<file path="src/rtl/riscv_pkg.sv">
// Shared definitions for the fetch controller and the immediate generator.
// Holds the base-ISA opcode encodings both blocks decode, the fetch FSM
// state type, the trap cause codes and the reset value of the instruction
// register. No ports.
package riscv_pkg;

  localparam logic [6:0] OPC_LOAD   = 7'b0000011;
  localparam logic [6:0] OPC_OPIMM  = 7'b0010011;
  localparam logic [6:0] OPC_STORE  = 7'b0100011;
  localparam logic [6:0] OPC_BRANCH = 7'b1100011;
  localparam logic [6:0] OPC_JAL    = 7'b1101111;
  localparam logic [6:0] OPC_JALR   = 7'b1100111;

  typedef enum logic [1:0] {
    ST_FETCH_REQ = 2'd0,
    ST_WAIT_RSP  = 2'd1,
    ST_EXEC      = 2'd2,
    ST_HALT      = 2'd3
  } fetch_state_t;

  typedef logic [1:0] trap_cause_t;
  localparam trap_cause_t TRAP_NONE       = 2'b00;
  localparam trap_cause_t TRAP_MISALIGNED = 2'b01;
  localparam trap_cause_t TRAP_TIMEOUT    = 2'b10;

  // addi x0, x0, 0
  localparam logic [31:0] NOP_INSTR = 32'h0000_0013;

endpackage

</file>
<file path="src/rtl/next_pc_sel.sv">
// Next program-counter selection for the instruction held in the
// instruction register.
// Ports:
//   opcode     in  7   instr[6:0]
//   pc         in  32  address of the current instruction
//   imm        in  32  sign-extended immediate of the current instruction
//   rs1_data   in  32  JALR base register value
//   br_taken   in  1   branch comparator result
//   next_pc    out 32  selected target (32-bit modulo arithmetic)
//   misaligned out 1   target is not word-aligned (bit 1 set)
module next_pc_sel
  import riscv_pkg::*;
(
  input  logic [6:0]  opcode,
  input  logic [31:0] pc,
  input  logic [31:0] imm,
  input  logic [31:0] rs1_data,
  input  logic        br_taken,
  output logic [31:0] next_pc,
  output logic        misaligned
);

  always_comb begin
    next_pc = pc + 32'd4;
    case (opcode)
      OPC_BRANCH: if (br_taken) next_pc = pc + imm;
      OPC_JAL:    next_pc = pc + imm;
      // JALR drops bit 0 of the sum, so only bit 1 can make it misaligned.
      OPC_JALR:   next_pc = (rs1_data + imm) & ~32'h1;
      default:    ;
    endcase
  end

  // Bit 0 is not checked: only a halfword-offset target is a fetch trap.
  assign misaligned = next_pc[1];

endmodule

</file>
<file path="src/rtl/pc_fetch_ctrl.sv">
// Instruction fetch and PC update sequencer. Fetches one word per
// instruction, holds it in the instruction register while decode and
// execute act on it, then retires it (commit) and moves the PC, or
// halts with a sticky trap on a misaligned target or fetch timeout.
// Ports:
//   clk, rst             clock, asynchronous active-high reset
//   imem_req/addr        fetch request and address (addr == pc)
//   imem_gnt             request accepted
//   imem_rvalid/rdata    returned instruction word
//   instr                instruction register
//   imm, rs1_data        immediate and JALR base for instr
//   br_taken             branch outcome for instr
//   stall                execute busy, holds EXEC
//   pc, pc_plus4         current PC and link value
//   commit               one-cycle retire strobe
//   trap, trap_cause     sticky trap flag and its cause
//
// state        | meaning
// ST_FETCH_REQ | request at pc, waiting for grant
// ST_WAIT_RSP  | granted, waiting for read data (timed)
// ST_EXEC      | instr stable; retire when stall drops
// ST_HALT      | trapped; frozen until reset
module pc_fetch_ctrl
  import riscv_pkg::*;
#(
  parameter logic [31:0] RESET_PC   = 32'h0000_0000,
  parameter int unsigned WAIT_LIMIT = 16
) (
  input  logic        clk,
  input  logic        rst,
  output logic        imem_req,
  output logic [31:0] imem_addr,
  input  logic        imem_gnt,
  input  logic        imem_rvalid,
  input  logic [31:0] imem_rdata,
  output logic [31:0] instr,
  input  logic [31:0] imm,
  input  logic [31:0] rs1_data,
  input  logic        br_taken,
  input  logic        stall,
  output logic [31:0] pc,
  output logic [31:0] pc_plus4,
  output logic        commit,
  output logic        trap,
  output logic [1:0]  trap_cause
);

  fetch_state_t state_q, state_d;
  logic [31:0]  pc_q, pc_d;
  logic [31:0]  instr_q, instr_d;
  logic [31:0]  wait_cnt_q, wait_cnt_d;
  logic         trap_q, trap_d;
  trap_cause_t  cause_q, cause_d;
  // Keeps the request low until the first clock after reset release.
  logic         run_q;

  logic [31:0]  next_pc;
  logic         misaligned;

  next_pc_sel u_next_pc_sel (
    .opcode     (instr_q[6:0]),
    .pc         (pc_q),
    .imm        (imm),
    .rs1_data   (rs1_data),
    .br_taken   (br_taken),
    .next_pc    (next_pc),
    .misaligned (misaligned)
  );

  always_ff @(posedge clk or posedge rst) begin
    if (rst) begin
      state_q    <= ST_FETCH_REQ;
      pc_q       <= RESET_PC;
      instr_q    <= NOP_INSTR;
      wait_cnt_q <= '0;
      trap_q     <= 1'b0;
      cause_q    <= TRAP_NONE;
      run_q      <= 1'b0;
    end else begin
      state_q    <= state_d;
      pc_q       <= pc_d;
      instr_q    <= instr_d;
      wait_cnt_q <= wait_cnt_d;
      trap_q     <= trap_d;
      cause_q    <= cause_d;
      run_q      <= 1'b1;
    end
  end

  always_comb begin
    state_d    = state_q;
    pc_d       = pc_q;
    instr_d    = instr_q;
    wait_cnt_d = wait_cnt_q;
    trap_d     = trap_q;
    cause_d    = cause_q;
    imem_req   = 1'b0;
    commit     = 1'b0;

    case (state_q)
      ST_FETCH_REQ: begin
        if (run_q) begin
          imem_req = 1'b1;
          if (imem_gnt) begin
            wait_cnt_d = '0;
            if (imem_rvalid) begin
              instr_d = imem_rdata;
              state_d = ST_EXEC;
            end else begin
              state_d = ST_WAIT_RSP;
            end
          end
        end
      end

      ST_WAIT_RSP: begin
        wait_cnt_d = wait_cnt_q + 32'd1;
        // rvalid is tested first so data on the limit cycle still wins.
        if (imem_rvalid) begin
          instr_d = imem_rdata;
          state_d = ST_EXEC;
        end else if ((WAIT_LIMIT != 0) && (wait_cnt_d == WAIT_LIMIT)) begin
          state_d = ST_HALT;
          trap_d  = 1'b1;
          cause_d = TRAP_TIMEOUT;
        end
      end

      ST_EXEC: begin
        if (!stall) begin
          if (misaligned) begin
            state_d = ST_HALT;
            trap_d  = 1'b1;
            cause_d = TRAP_MISALIGNED;
          end else begin
            commit  = 1'b1;
            pc_d    = next_pc;
            state_d = ST_FETCH_REQ;
          end
        end
      end

      ST_HALT: ;

      default: state_d = ST_HALT;
    endcase
  end

  assign imem_addr  = pc_q;
  assign pc         = pc_q;
  assign pc_plus4   = pc_q + 32'd4;
  assign instr      = instr_q;
  assign trap       = trap_q;
  assign trap_cause = cause_q;

endmodule

</file>
<file path="config.mk">
export PLATFORM = ihp-sg13g2
export DESIGN_NAME = pc_fetch_ctrl
export DESIGN_NICKNAME = d
export VERILOG_FILES = /design/src/rtl/riscv_pkg.sv /design/src/rtl/next_pc_sel.sv /design/src/rtl/pc_fetch_ctrl.sv
export SDC_FILE = /design/constraint.sdc
export NUM_CORES = 1
export LEC_CHECK = 0
export BUFFER_PORTS_ARGS = -buffer_cell sg13g2_buf_4
export CAP_MARGIN = 30
export CORE_MARGIN = 25
export CORE_UTILIZATION = 53
export CTS_BUF_LIST = sg13g2_buf_16
export DETAILED_ROUTE_END_ITERATION = 12
export PLACE_DENSITY = 0.87
export SYNTH_ARGS = -nofsm -noshare
export SYNTH_HDL_FRONTEND = slang
export SYNTH_SLANG_ARGS = --single-unit
</file>
<file path="constraint.sdc">
create_clock -name clk -period 4.6 [get_ports clk]
set_clock_uncertainty 0.2 [all_clocks]
set_input_delay 0.23 -clock clk [delete_from_list [all_inputs] [get_ports clk]]
set_output_delay 0.23 -clock clk [all_outputs]
set_load 0.05 [all_outputs]
</file>
==> results.md, run 1 <==
- Row count: 46
- Count leader, synth: o21ai_1
- WHS: between 15 and 20 ps
- Clock Latency Late Sink: around 220 ps
- Worst Tran Pin Value: about 500 ps
- CP Capture Type: register
- Critical path required time: 4490 ps
- Flop pwr share: a little over a third
- Beginning of the worst register-to-register path: imem_addr[3]
- DR pass1 iterations: 5
- Final instance area: 20600 um^2
- Iteration-0 DRC Markers: 587
- Worst Hold Launch: imem_rdata[29]
- Area of the mapped netlist: 16900 um^2
- Reg2Reg Setup Slack: 1260 ps
- Pwr Density: 241 nW/um^2
- Post_cts resized: 0
- Die Y-Extent: around 230 um
- TAP cells: 0
- Top-area cell type share of the netlist area: 29.3%
- Hold endpoint: instr[29]
- Placed cell areas: 19300 um^2
- Die area: 52300 um^2
- Synth warnings: 1
- Hpwl dp: ~35 mm
- Area contributors post-synth: dfrbpq_1 29%, o21ai_1 8.8%, xnor2_1 8.1%, a21oi_1 5.3%, buf_1 5.1%
- Cell taking the most area after synthesis: dfrbpq_1
- Failing checks: max-fanout violations
- CTS tree: built
- Sink Count: 101
- Hold Crit Class: primary input to register
- Ant. Diodes: 0
- Pins over their fanout limit: 1
- Worst-path maximum fanout: 7
- Pins over their slew limit: 0
- Antenna violations before repair: 0
- Total global routing overflow: 0
- FF+latch area: 4950 um^2
- Worst EP arrival: 3230 ps
- First-pass GRT wire length: 66.7 mm
- TritonCTS Buffers: 17
- Worst reg2reg path endpoint: imem_addr[31]
- DRC: 0
- Starting Density: 54.6%
- WHS Path Cells: 2
- Critical path class: register to register
- Cells on worst reg2reg path: 16
- Status: complete, but fails checks
- Final setup margin: 1260 ps
- Vias in the first global route: 9616
- Setup violators final: 0
- CP Launch Type: register
- Sequential-to-total area share from yosys stat: 29.3%
- Layout cell share with drive strength beyond 1: 16.7%
- Clk root buf: buf_16
- #FFs+latches synth: 101
- Post-CTS setup buffers: 0
- Global placement routability congestion: approximately 0.56
- Largest net degree at the start of global routing: 17
- Area Growth Syn to Fin: 21.9%
- Post-Route Setup TNS: 0 ps
- Final Hold Viols: 0
- Filler cell count: approximately 1600
- Core Area: 31000 um^2
- Main synth FF type: dfrbpq_1
- Peak Freq: between 0.2 and 0.3 GHz
- # H-tree levels: 4
- Clk buf depth: 2
- Comb pwr share: 48.6%
- Wire length per cell: about 29 um
- Crit path time final: 3340 ps
- Net switching power: 0.00198 W
- VDD IR max: 0.00391 V
- Routed Antenna Nets: 0
- Final nets: approximately 1600
- Port buffer count: 231
- Vias: 9846
- Max cap viols: 0
- Pre-CTS WS: roughly 1300 ps
- P_leak: 799 nW
- Switch share: about two fifths
- Unique cell type count in the Yosys netlist: 36
- Post-DR vias/cell: 6.46
- Clock Pin Slew Worst Setup and Hold Paths: 30 ps
- Syn Area/Cell: 13.0 um^2
- RSZ-0062 raised after global routing: false
- Post-Synthesis Cells: 1300
- Tcrit/Tclk final: approximately 73%
- Die Width: 229 um
- Most common library cells after synthesis: 164 x o21ai_1, 119 x buf_1, 113 x nand2_1, 109 x nor2_1, 101 x dfrbpq_1
- Final WL: 43.5 mm
- Global Route Usage Sum: between 10% and 20%
- Boundary Pins: 235
- Rel. slew slack: 80.5%
- Int Pwr: 0.00299 W
- Clock network power share: 16.5%
- Area of the multi-input gates: 9860 um^2
[through the flow]
step | utilization [%] | cells | total power [W]
finish | 66.6 | 1523 | 0.00497
global route | 66.6 | 1523 | 0.00520
CTS | 66.6 | 1523 | 0.00497
detailed placement | 62.2 | 1463 | 0.00411
global placement | 62.2 | 1463 | 0.00405
floorplan | - | 1302 | 0.00340
[routing by layer]
metal,global-route usage (%),vias up,routed length [um]
Metal3,16.6,344,18500
Metal5,0,-,0
Metal2,28.0,4604,22800
Metal1,-,4898,-
Metal4,0.430,0,2180
[power by group through the flow]
| stage | combinational [W] | sequential [W] | clock (W) |
|---|---|---|---|
| after global routing | 0.00258 | 0.00176 | 0.000859 |
| after CTS | 0.00241 | 0.00173 | 0.000829 |
| after detailed placement | 0.00238 | 0.00174 | 0 |
| final | 0.00242 | 0.00174 | 0.000819 |
| after floorplan | 0.00136 | 0.00204 | 0 |
| after global placement | 0.00233 | 0.00172 | 0 |
[flip-flops by register name (all words and copies together), names as in the netlist]
name,flops
trap,1
wait_cnt_q,32
state_q,2
trap_cause,2
run_q,1
imem_addr,31
instr,32
[critical path, cell delays in order (launching register included)]
cell	delay (ps)
dfrbpq_1	260
and3_1	240
and4_1	250
and3_2	220
and4_1	240
and2_1	160
nand4_1	210
nor3_2	150
and2_2	170
and3_1	230
nand4_1	190
xnor2_1	150
a21o_1	130
a21o_1	110
nor4_2	150
and2_1	120
a221oi_1	30
[layout by cell type, fill, tap and decap left out, types with 9 or more instances in the layout]
cell,instances
dfrbpq_1,101
nor4_1,12
mux2_1,32
xor2_1,32
o21ai_1,164
a221oi_1,22
and3_1,11
nor2_1,109
a21o_1,22
a22oi_1,40
buf_16,17
buf_1,100
and4_1,9
nand4_1,19
buf_4,231
dlygate4sd3_1,32
and2_1,49
nand2b_1,24
nand3_1,40
xnor2_1,94
nand2_1,113
a21oi_1,99
nor3_1,26
or2_1,12
inv_1,75
[worst max path at each step]
stage | start | cells past startpoint | end | slack (ps)
finish | imem_addr[3] | 16 | imem_addr[31] | 1260
global route | imem_addr[0] | 16 | imem_addr[30] | 1000
global placement | imem_addr[3] | 16 | imem_addr[31] | 1430
CTS | imem_addr[3] | 16 | imem_addr[31] | 1310
detailed placement | imem_addr[3] | 16 | imem_addr[31] | 1300
floorplan | imem_addr[4] | 24 | imem_addr[31] | 980
[kinds of logic (layout without fill, tap and decap cells)]
group                     Yosys count  count (layout)  share of synthesized area (%)
AOI/OAI and AO/OA                 347             347                           20.2
xor gates and xnor gates          126             126                           10.8
DFF                               101             101                           29.3
and+or+nand+nor                   458             458                           23.8
buffers and inverters             234             455                           12.4
other                               2               4                         0.0858
muxes                              32              32                           3.43
[area by class of cell]
class                   count  area share [%]
multi-input cells         963            47.8
inverters                  64            1.69
tie cells                   4           0.141
clock buffers              17            3.74
flip-flops and latches    101            24.0
repair buffers            363            22.3
clock inverters            11           0.290
[what timing repair did]
action	4_1_cts	5_1_grt
hold buffers	32	0
setup endpoints to repair	0	0
hold endpoints to repair	32	0
No activity file was read; power rests on OpenSTA's default activity.
==> inputs of run 2 (changes only) <==
--- a/config.mk
+++ b/config.mk
@@ -8,10 +8,10 @@
 export BUFFER_PORTS_ARGS = -buffer_cell sg13g2_buf_4
 export CAP_MARGIN = 30
 export CORE_MARGIN = 25
-export CORE_UTILIZATION = 53
+export CORE_UTILIZATION = 52
 export CTS_BUF_LIST = sg13g2_buf_16
 export DETAILED_ROUTE_END_ITERATION = 12
-export PLACE_DENSITY = 0.87
+export PLACE_DENSITY = 0.89
 export SYNTH_ARGS = -nofsm -noshare
 export SYNTH_HDL_FRONTEND = slang
 export SYNTH_SLANG_ARGS = --single-unit
==> constraint.sdc (replaced) <==
create_clock -name clk -period 2.8 [get_ports clk]
set_clock_uncertainty 0.2 [all_clocks]
set_input_delay 0.14 -clock clk [delete_from_list [all_inputs] [get_ports clk]]
set_output_delay 0.14 -clock clk [all_outputs]
set_load 0.05 [all_outputs]
==> results.md, run 2 (synthesis results as in run 1) <==
- Commonest non-fill, non-tap cell in the layout: buf_4
- DR pass1 iterations: 5 (unchanged)
- Iteration-0 DRC Markers: 883 (+50%)
- Pins over their slew limit: 0 (unchanged)
- Hold Crit Class: primary input to register
- WHS Path Cells: 4 (+2)
- # H-tree levels: 4 (unchanged)
- Max cap viols: 0 (unchanged)
- Area of the multi-input gates: 9920 um^2 (+0.59%)
- Worst Hold Launch: imm[0]
- RSZ-0062 raised after global routing: true
- P_leak: 844 nW (+5.6%)
- Vias in the first global route: 9648 (+0.33%)
- Failing checks: max-fanout violations, negative setup slack
- Sink Count: 101 (unchanged)
- Reg2Reg Setup Slack: -20 ps (-1280 ps)
- FF+latch area: 4960 um^2 (+0.18%)
- CP delay by family, top: simple AND/OR/NAND/NOR gates
- Crit path time final: 2820 ps (-522 ps)
- Antenna violations before repair: 0 (unchanged)
- TAP cells: 0 (unchanged)
- Hold endpoint: imem_addr[0]
- Wire length per cell: 29.1 um (+2.0%)
- Layout cell share with drive strength beyond 1: 17.6% (+0.88 points)
- Clock Latency Late Sink: 220 ps (about the same)
- Fin cells: 1589 (+4.3%)
- Cells on worst reg2reg path: 18 (+2)
- Boundary Pins: 235 (unchanged)
- CTS tree: built
- Metal2 WL: 24.5 mm (+7.3%)
- Worst-path maximum fanout: 4 (-3)
- Global Route Usage Sum: 11.3% (+0.32 points)
- CP Capture Type: register
- Most frequent CP cell: o21ai_1
- Worst reg2reg path endpoint: imem_addr[30]
- Clock Pin Slew Worst Setup and Hold Paths: 30 ps (about the same)
- Final setup margin: -19.1 ps (-1280 ps)
- Worst Tran Pin Value: 532 ps (+44.3 ps)
- Ant. Diodes: 0 (unchanged)
- Worst EP arrival: 2700 ps (-530 ps)
- Largest stage delay on the critical path: 270 ps (about the same)
- Routed Antenna Nets: 0 (unchanged)
- Final WL: 46.3 mm (+6.5%)
- VDD IR max: 0.00719 V (+84%)
- Final nets: 1682 (+4.1%)
- Metal4 wire len: 3.85 mm (+76%)
- TritonCTS Buffers: 17 (unchanged)
- Rel. slew slack: 78.8% (-1.8 points)
- Hpwl dp: 36.6 mm (+4.9%)
- Filler cell count: 1542 (-3.0%)
- Port buffer count: 231 (unchanged)
- Critical path class: register to register
- Clk root buf: buf_16
- Die Width: 230 um (+0.75%)
- Commonest cells after routing, fill and taps aside: 231 x buf_4, 164 x o21ai_1, 155 x buf_1
- Placed cell count: 1507 (+3.0%)
- First-pass GRT wire length: 68.7 mm (+3.0%)
- Die Y-Extent: 230 um (+0.75%)
- Clk buf depth: 2 (unchanged)
- Core Area: 31900 um^2 (+3.0%)
- Pwr Density: 392 nW/um^2 (+63%)
- DRC: 0 (unchanged)
- Global placement routability congestion: 0.554 (-1.6%)
- Crit-path slowest cell: or4_1
- Pre-CTS WS: -144 ps (-1450 ps)
- Tcrit/Tclk final: 101% (+28 points)
- Metal3 wire len: 17.9 mm (-3.0%)
- Final Hold Viols: 0 (unchanged)
- Total global routing overflow: 0 (unchanged)
- Pins over their fanout limit: 1 (unchanged)
- Row count: 47 (+2.2%)
- Die area: 53100 um^2 (+1.5%)
- CP Launch Type: register
- Critical path required time: 2680 ps (-1810 ps)
- Beginning of the worst register-to-register path: imem_addr[9]
- Post-DR vias/cell: 6.54 (+1.2%)
- Top sig layer: Metal5
- Crit-path cells: xnor2_1 -> buf_1 -> nand2b_2 -> nand4_1 -> o21ai_1 -> a21o_2 -> a22oi_1 -> or4_1 -> o21ai_1 -> a221oi_1 -> buf_2 -> o21ai_1 -> buf_1 -> and3_1 -> a221oi_1 -> nor3_1 -> or3_1 -> nand4_1
- Starting Density: 53.0% (-1.6 points)
- Setup violators final: 2 (+2)
- Area Growth Syn to Fin: 25.5%
- Peak Freq: 0.355 GHz (+19%)
- CP Buf/Inv Count: 3 (+3)
- Vias: 10400 (+5.5%)
- Status: complete, but fails checks
- Largest net degree at the start of global routing: 17 (unchanged)
## run 2: changes by cell type in the layout (fill, tap and decap cells not counted), sizes merged
cell         previous run  this run
dlygate4sd3            32        35
buf                   348       411
## run 2: tightest hold or removal path: cells and delay by family
kind	cells	cell delay [ps]
and+or+nand+nor	1	40
buffers and inverters	1	80
AOI/OAI and AO/OA	2	130
## run 2: metal layers
layer   up-vias  global-route usage [%]
Metal4        4                    1.20
Metal3      542                    15.4
Metal5        -                       0
Metal1     5025                       -
Metal2     4821                    30.2
## run 2: cell type report
cell class / count / area share [%]
clock buffers: 17 / 3.63
flip-flops and latches: 101 / 23.4
repair buffers: 429 / 24.2
tie cells: 4 / 0.137
inverters: 64 / 1.64
multi-input cells: 963 / 46.7
clock inverters: 11 / 0.282
## run 2: timing repair
item,4_1_cts,5_1_grt
pin swaps,5,28
hold endpoints to repair,35,0
hold buffers,35,0
endpoints found under the setup margin,6,16
setup buffers,5,15
gates resized for setup,3,18
## run 2: worst max path at each step
stage | to | from | cells after the start | slack, ps
4_1_cts | pc_plus4[30] | imem_addr[4] | 14 | 7
6_report | imem_addr[30] | imem_addr[9] | 18 | -20
5_1_grt | imem_addr[30] | imem_addr[0] | 18 | -200
3_5_place_dp | imem_addr[30] | imm[9] | 18 | -140
3_3_place_gp | imem_addr[30] | imm[9] | 18 | 6
2_1_floorplan | imem_addr[31] | imem_addr[2] | 24 | -670
## run 2: per-stage QoR
stage               hold slack [ps]  instance area [um^2]  total power, W  utilization [%]  setup TNS [ps]
floorplan                      12.2                 17000         0.00558                -           -2020
global placement               80.6                 19600         0.00672             61.4               0
detailed placement             83.6                 19600         0.00684             61.4            -339
CTS                            4.55                 21000         0.00826             66.0               0
global route                   19.9                 21200         0.00867             66.5            -800
finish                         18.8                 21200         0.00832             66.5           -31.5
## run 2: report_power, final
part / internal [W] / total [W] / switching [W]
registers: 0.00258 / 0.00285 / 0.000274
logic: 0.00151 / 0.00411 / 0.00259
clock network: 0.000889 / 0.00137 / 0.000480
==> inputs of run 3 (changes only) <==
--- a/config.mk
+++ b/config.mk
@@ -8,10 +8,11 @@
 export BUFFER_PORTS_ARGS = -buffer_cell sg13g2_buf_4
 export CAP_MARGIN = 30
 export CORE_MARGIN = 25
-export CORE_UTILIZATION = 52
+export CORE_UTILIZATION = 35
 export CTS_BUF_LIST = sg13g2_buf_16
+export CTS_CLUSTER_SIZE = 6
 export DETAILED_ROUTE_END_ITERATION = 12
-export PLACE_DENSITY = 0.89
+export PLACE_DENSITY = 0.66
 export SYNTH_ARGS = -nofsm -noshare
 export SYNTH_HDL_FRONTEND = slang
 export SYNTH_SLANG_ARGS = --single-unit
==> results.md, run 3 (synthesis results as in run 1) <==
- Die Width: 270 um (+17%)
- DR pass1 iterations: 4 (-1)
- Max cap viols: 0 (unchanged)
- Status: complete, but fails checks
- Vias in the first global route: 9762 (+1.2%)
- Clock network power share: 16.3% (about the same)
- Ant. Diodes: 0 (unchanged)
- Layout cell share with drive strength beyond 1: 17.2% (-0.43 points)
- Die Y-Extent: 270 um (+17%)
- VDD IR max: 0.00850 V (+18%)
- Worst Hold Launch: imem_gnt
- P_leak: 1760 nW (+110%)
- Flop pwr share: 34.3% (about the same)
- Area Growth Syn to Fin: 26.4%
- Rel. slew slack: 77.2% (-1.5 points)
- Iteration-0 DRC Markers: 647 (-27%)
- Area of the multi-input gates: 9920 um^2 (about the same)
- CP Launch Type: register
- Peak Freq: 0.354 GHz (-0.32%)
- Hold endpoint: wait_cnt_q[6]
- Largest stage delay on the critical path: 200 ps (-70 ps)
- Filler cell count: 2913 (+89%)
- Worst reg2reg path endpoint: imem_addr[14]
- Metal4 wire len: 1.90 mm (-51%)
- Final nets: 1704 (+1.3%)
- Hold Crit Class: primary input to register
- Reg2Reg Setup Slack: -30 ps (about the same)
- Pins over their slew limit: 0 (unchanged)
- First-pass GRT wire length: 69.3 mm (+0.88%)
- Worst EP arrival: 2720 ps (+20 ps)
- Int Pwr: 0.00499 W (+0.28%)
- Net switching power: 0.00329 W (-1.7%)
- Row count: 57 (+21%)
- Post-DR vias/cell: 6.14 (-6.1%)
- Metal2 WL: 25.0 mm (+2.2%)
- Crit-path slowest cell: dfrbpq_2
- Global placement routability congestion: 0.536 (-3.1%)
- Antenna violations before repair: 0 (unchanged)
- Boundary Pins: 235 (unchanged)
- Clk root buf: buf_16
- Final setup margin: -28.2 ps (-9.10 ps)
- Final WL: 46.4 mm (+0.12%)
- Tcrit/Tclk final: 101% (+0.32 points)
- Commonest cells after routing, fill and taps aside: 230 x buf_4, 177 x buf_1, 164 x o21ai_1
- Commonest non-fill, non-tap cell in the layout: buf_4
- Worst-path maximum fanout: 3 (-1)
- Vias: 9897 (-4.8%)
- TAP cells: 0 (unchanged)
- FF+latch area: 4950 um^2 (about the same)
- Beginning of the worst register-to-register path: imem_addr[9]
- # H-tree levels: 4 (unchanged)
- Port buffer count: 231 (unchanged)
- Failing checks: max-fanout violations, negative setup slack
- CTS tree: built
- Final Hold Viols: 0 (unchanged)
- Wire length per cell: 28.8 um (-1.2%)
- Comb pwr share: 49.4% (about the same)
- Clk buf depth: 2 (unchanged)
- Critical path class: register to register
- Crit path time final: 2830 ps (+9.10 ps)
- Pre-CTS WS: -70.6 ps (+73.4 ps)
- Routed Antenna Nets: 0 (unchanged)
- Core Area: 47300 um^2 (+48%)
- Largest net degree at the start of global routing: 17 (unchanged)
- Hpwl dp: 38.2 mm (+4.5%)
- Metal3 wire len: 19.4 mm (+8.4%)
- DRC: 0 (unchanged)
- Switch share: 39.7% (-0.48 points)
- Placed cell count: 1518 (+0.73%)
- Pins over their fanout limit: 1 (unchanged)
- Cells on worst reg2reg path: 28 (+10)
- TritonCTS Buffers: 17 (unchanged)
- Worst Tran Pin Value: 571 ps (+38.7 ps)
- Clock Latency Late Sink: 220 ps (about the same)
- Final instance area: 21400 um^2 (+0.74%)
- Most frequent CP cell: buf_1
- Fin cells: 1611 (+1.4%)
- Die area: 72800 um^2 (+37%)
- CP Capture Type: register
- Global Route Usage Sum: 8.18% (-3.1 points)
- WHS Path Cells: 4 (unchanged)
- Sink Count: 101 (unchanged)
- Pwr Density: 387 nW/um^2 (-1.2%)
- Setup violators final: 2 (unchanged)
- Placed cell areas: 19700 um^2 (+0.43%)
- Critical path required time: 2690 ps (about the same)
- Total global routing overflow: 0 (unchanged)
- Starting Density: 35.8% (-17 points)
- RSZ-0062 raised after global routing: true
- Post-layout util: 45.2% (-21 points)
- Clock Pin Slew Worst Setup and Hold Paths: 30 ps (about the same)
run 3: cell count changes in the layout (fill, tap and decap cells not counted), moves of 2 or more:
| cell | delta |
|---|---|
| nand2_2 | +2 |
| buf_1 | +22 |
| nor2_2 | +3 |
| dfrbpq_2 | -2 |
| dfrbpq_1 | +2 |
| a21oi_2 | -3 |
| nand2_1 | -2 |
| a21oi_1 | +3 |
| nor2_1 | -3 |
run 3: final cells by class:
type / count / share of cell area, %
flip-flops and latches: 101 / 23.2
inverters: 64 / 1.63
clock inverters: 11 / 0.280
clock buffers: 17 / 3.61
tie cells: 4 / 0.136
multi-input cells: 963 / 46.4
repair buffers: 451 / 24.8
run 3: per-stage QoR:
step / total power [W] / TNS (ps) / hold slack (ps)
5_1_grt: 0.00869 / -1210 / 38.3
3_3_place_gp: 0.00681 / 0 / 79.7
3_5_place_dp: 0.00685 / -124 / 88.7
4_1_cts: 0.00828 / 0 / 18.8
2_1_floorplan: 0.00558 / -2020 / 12.2
6_report: 0.00828 / -43.2 / 55.5
run 3: power by group through the flow:
stage	sequential [W]	combinational (W)	clock, W
after floorplan	0.00335	0.00223	0
after global placement	0.00284	0.00397	0
after detailed placement	0.00284	0.00401	0
after CTS	0.00283	0.00408	0.00137
after global routing	0.00288	0.00438	0.00142
final	0.00284	0.00410	0.00135
run 3: how the worst max path moves through the flow:
stage | to | from | slack, ps | cells past startpoint
finish | imem_addr[14] | imem_addr[9] | -30 | 28
detailed placement | imem_addr[30] | imem_addr[5] | -70 | 16
floorplan | imem_addr[31] | imem_addr[2] | -670 | 24
CTS | imem_addr[30] | imem_addr[5] | 5 | 17
global route | imem_addr[30] | imem_addr[5] | -220 | 19
global placement | imem_addr[30] | imm[6] | 2 | 17
run 3: routing by layer:
| metal | share of wire, % | up-vias | global-route usage (%) |
|---|---|---|---|
| Metal4 | 4.1 | 0 | 0.284 |
| Metal1 | - | 5065 | - |
| Metal2 | 54 | 4561 | 20.7 |
| Metal5 | 0 | - | 0 |
| Metal3 | 42 | 271 | 12.6 |
run 3: worst max-delay path: cells and delay by family, from the launching register on:
kind | cells | cell delay (ps)
flops | 1 | 200
buf+inv | 14 | 990
simple gates | 6 | 440
compound gates | 6 | 590
xor+xnor | 2 | 260
run 3: repair_timing:
item	CTS	global route
hold buffers	36	0
setup endpoints to repair	4	18
endpoints found under the hold margin	36	0
pin swaps	3	38
resized for setup	2	15
setup buffers	14	15
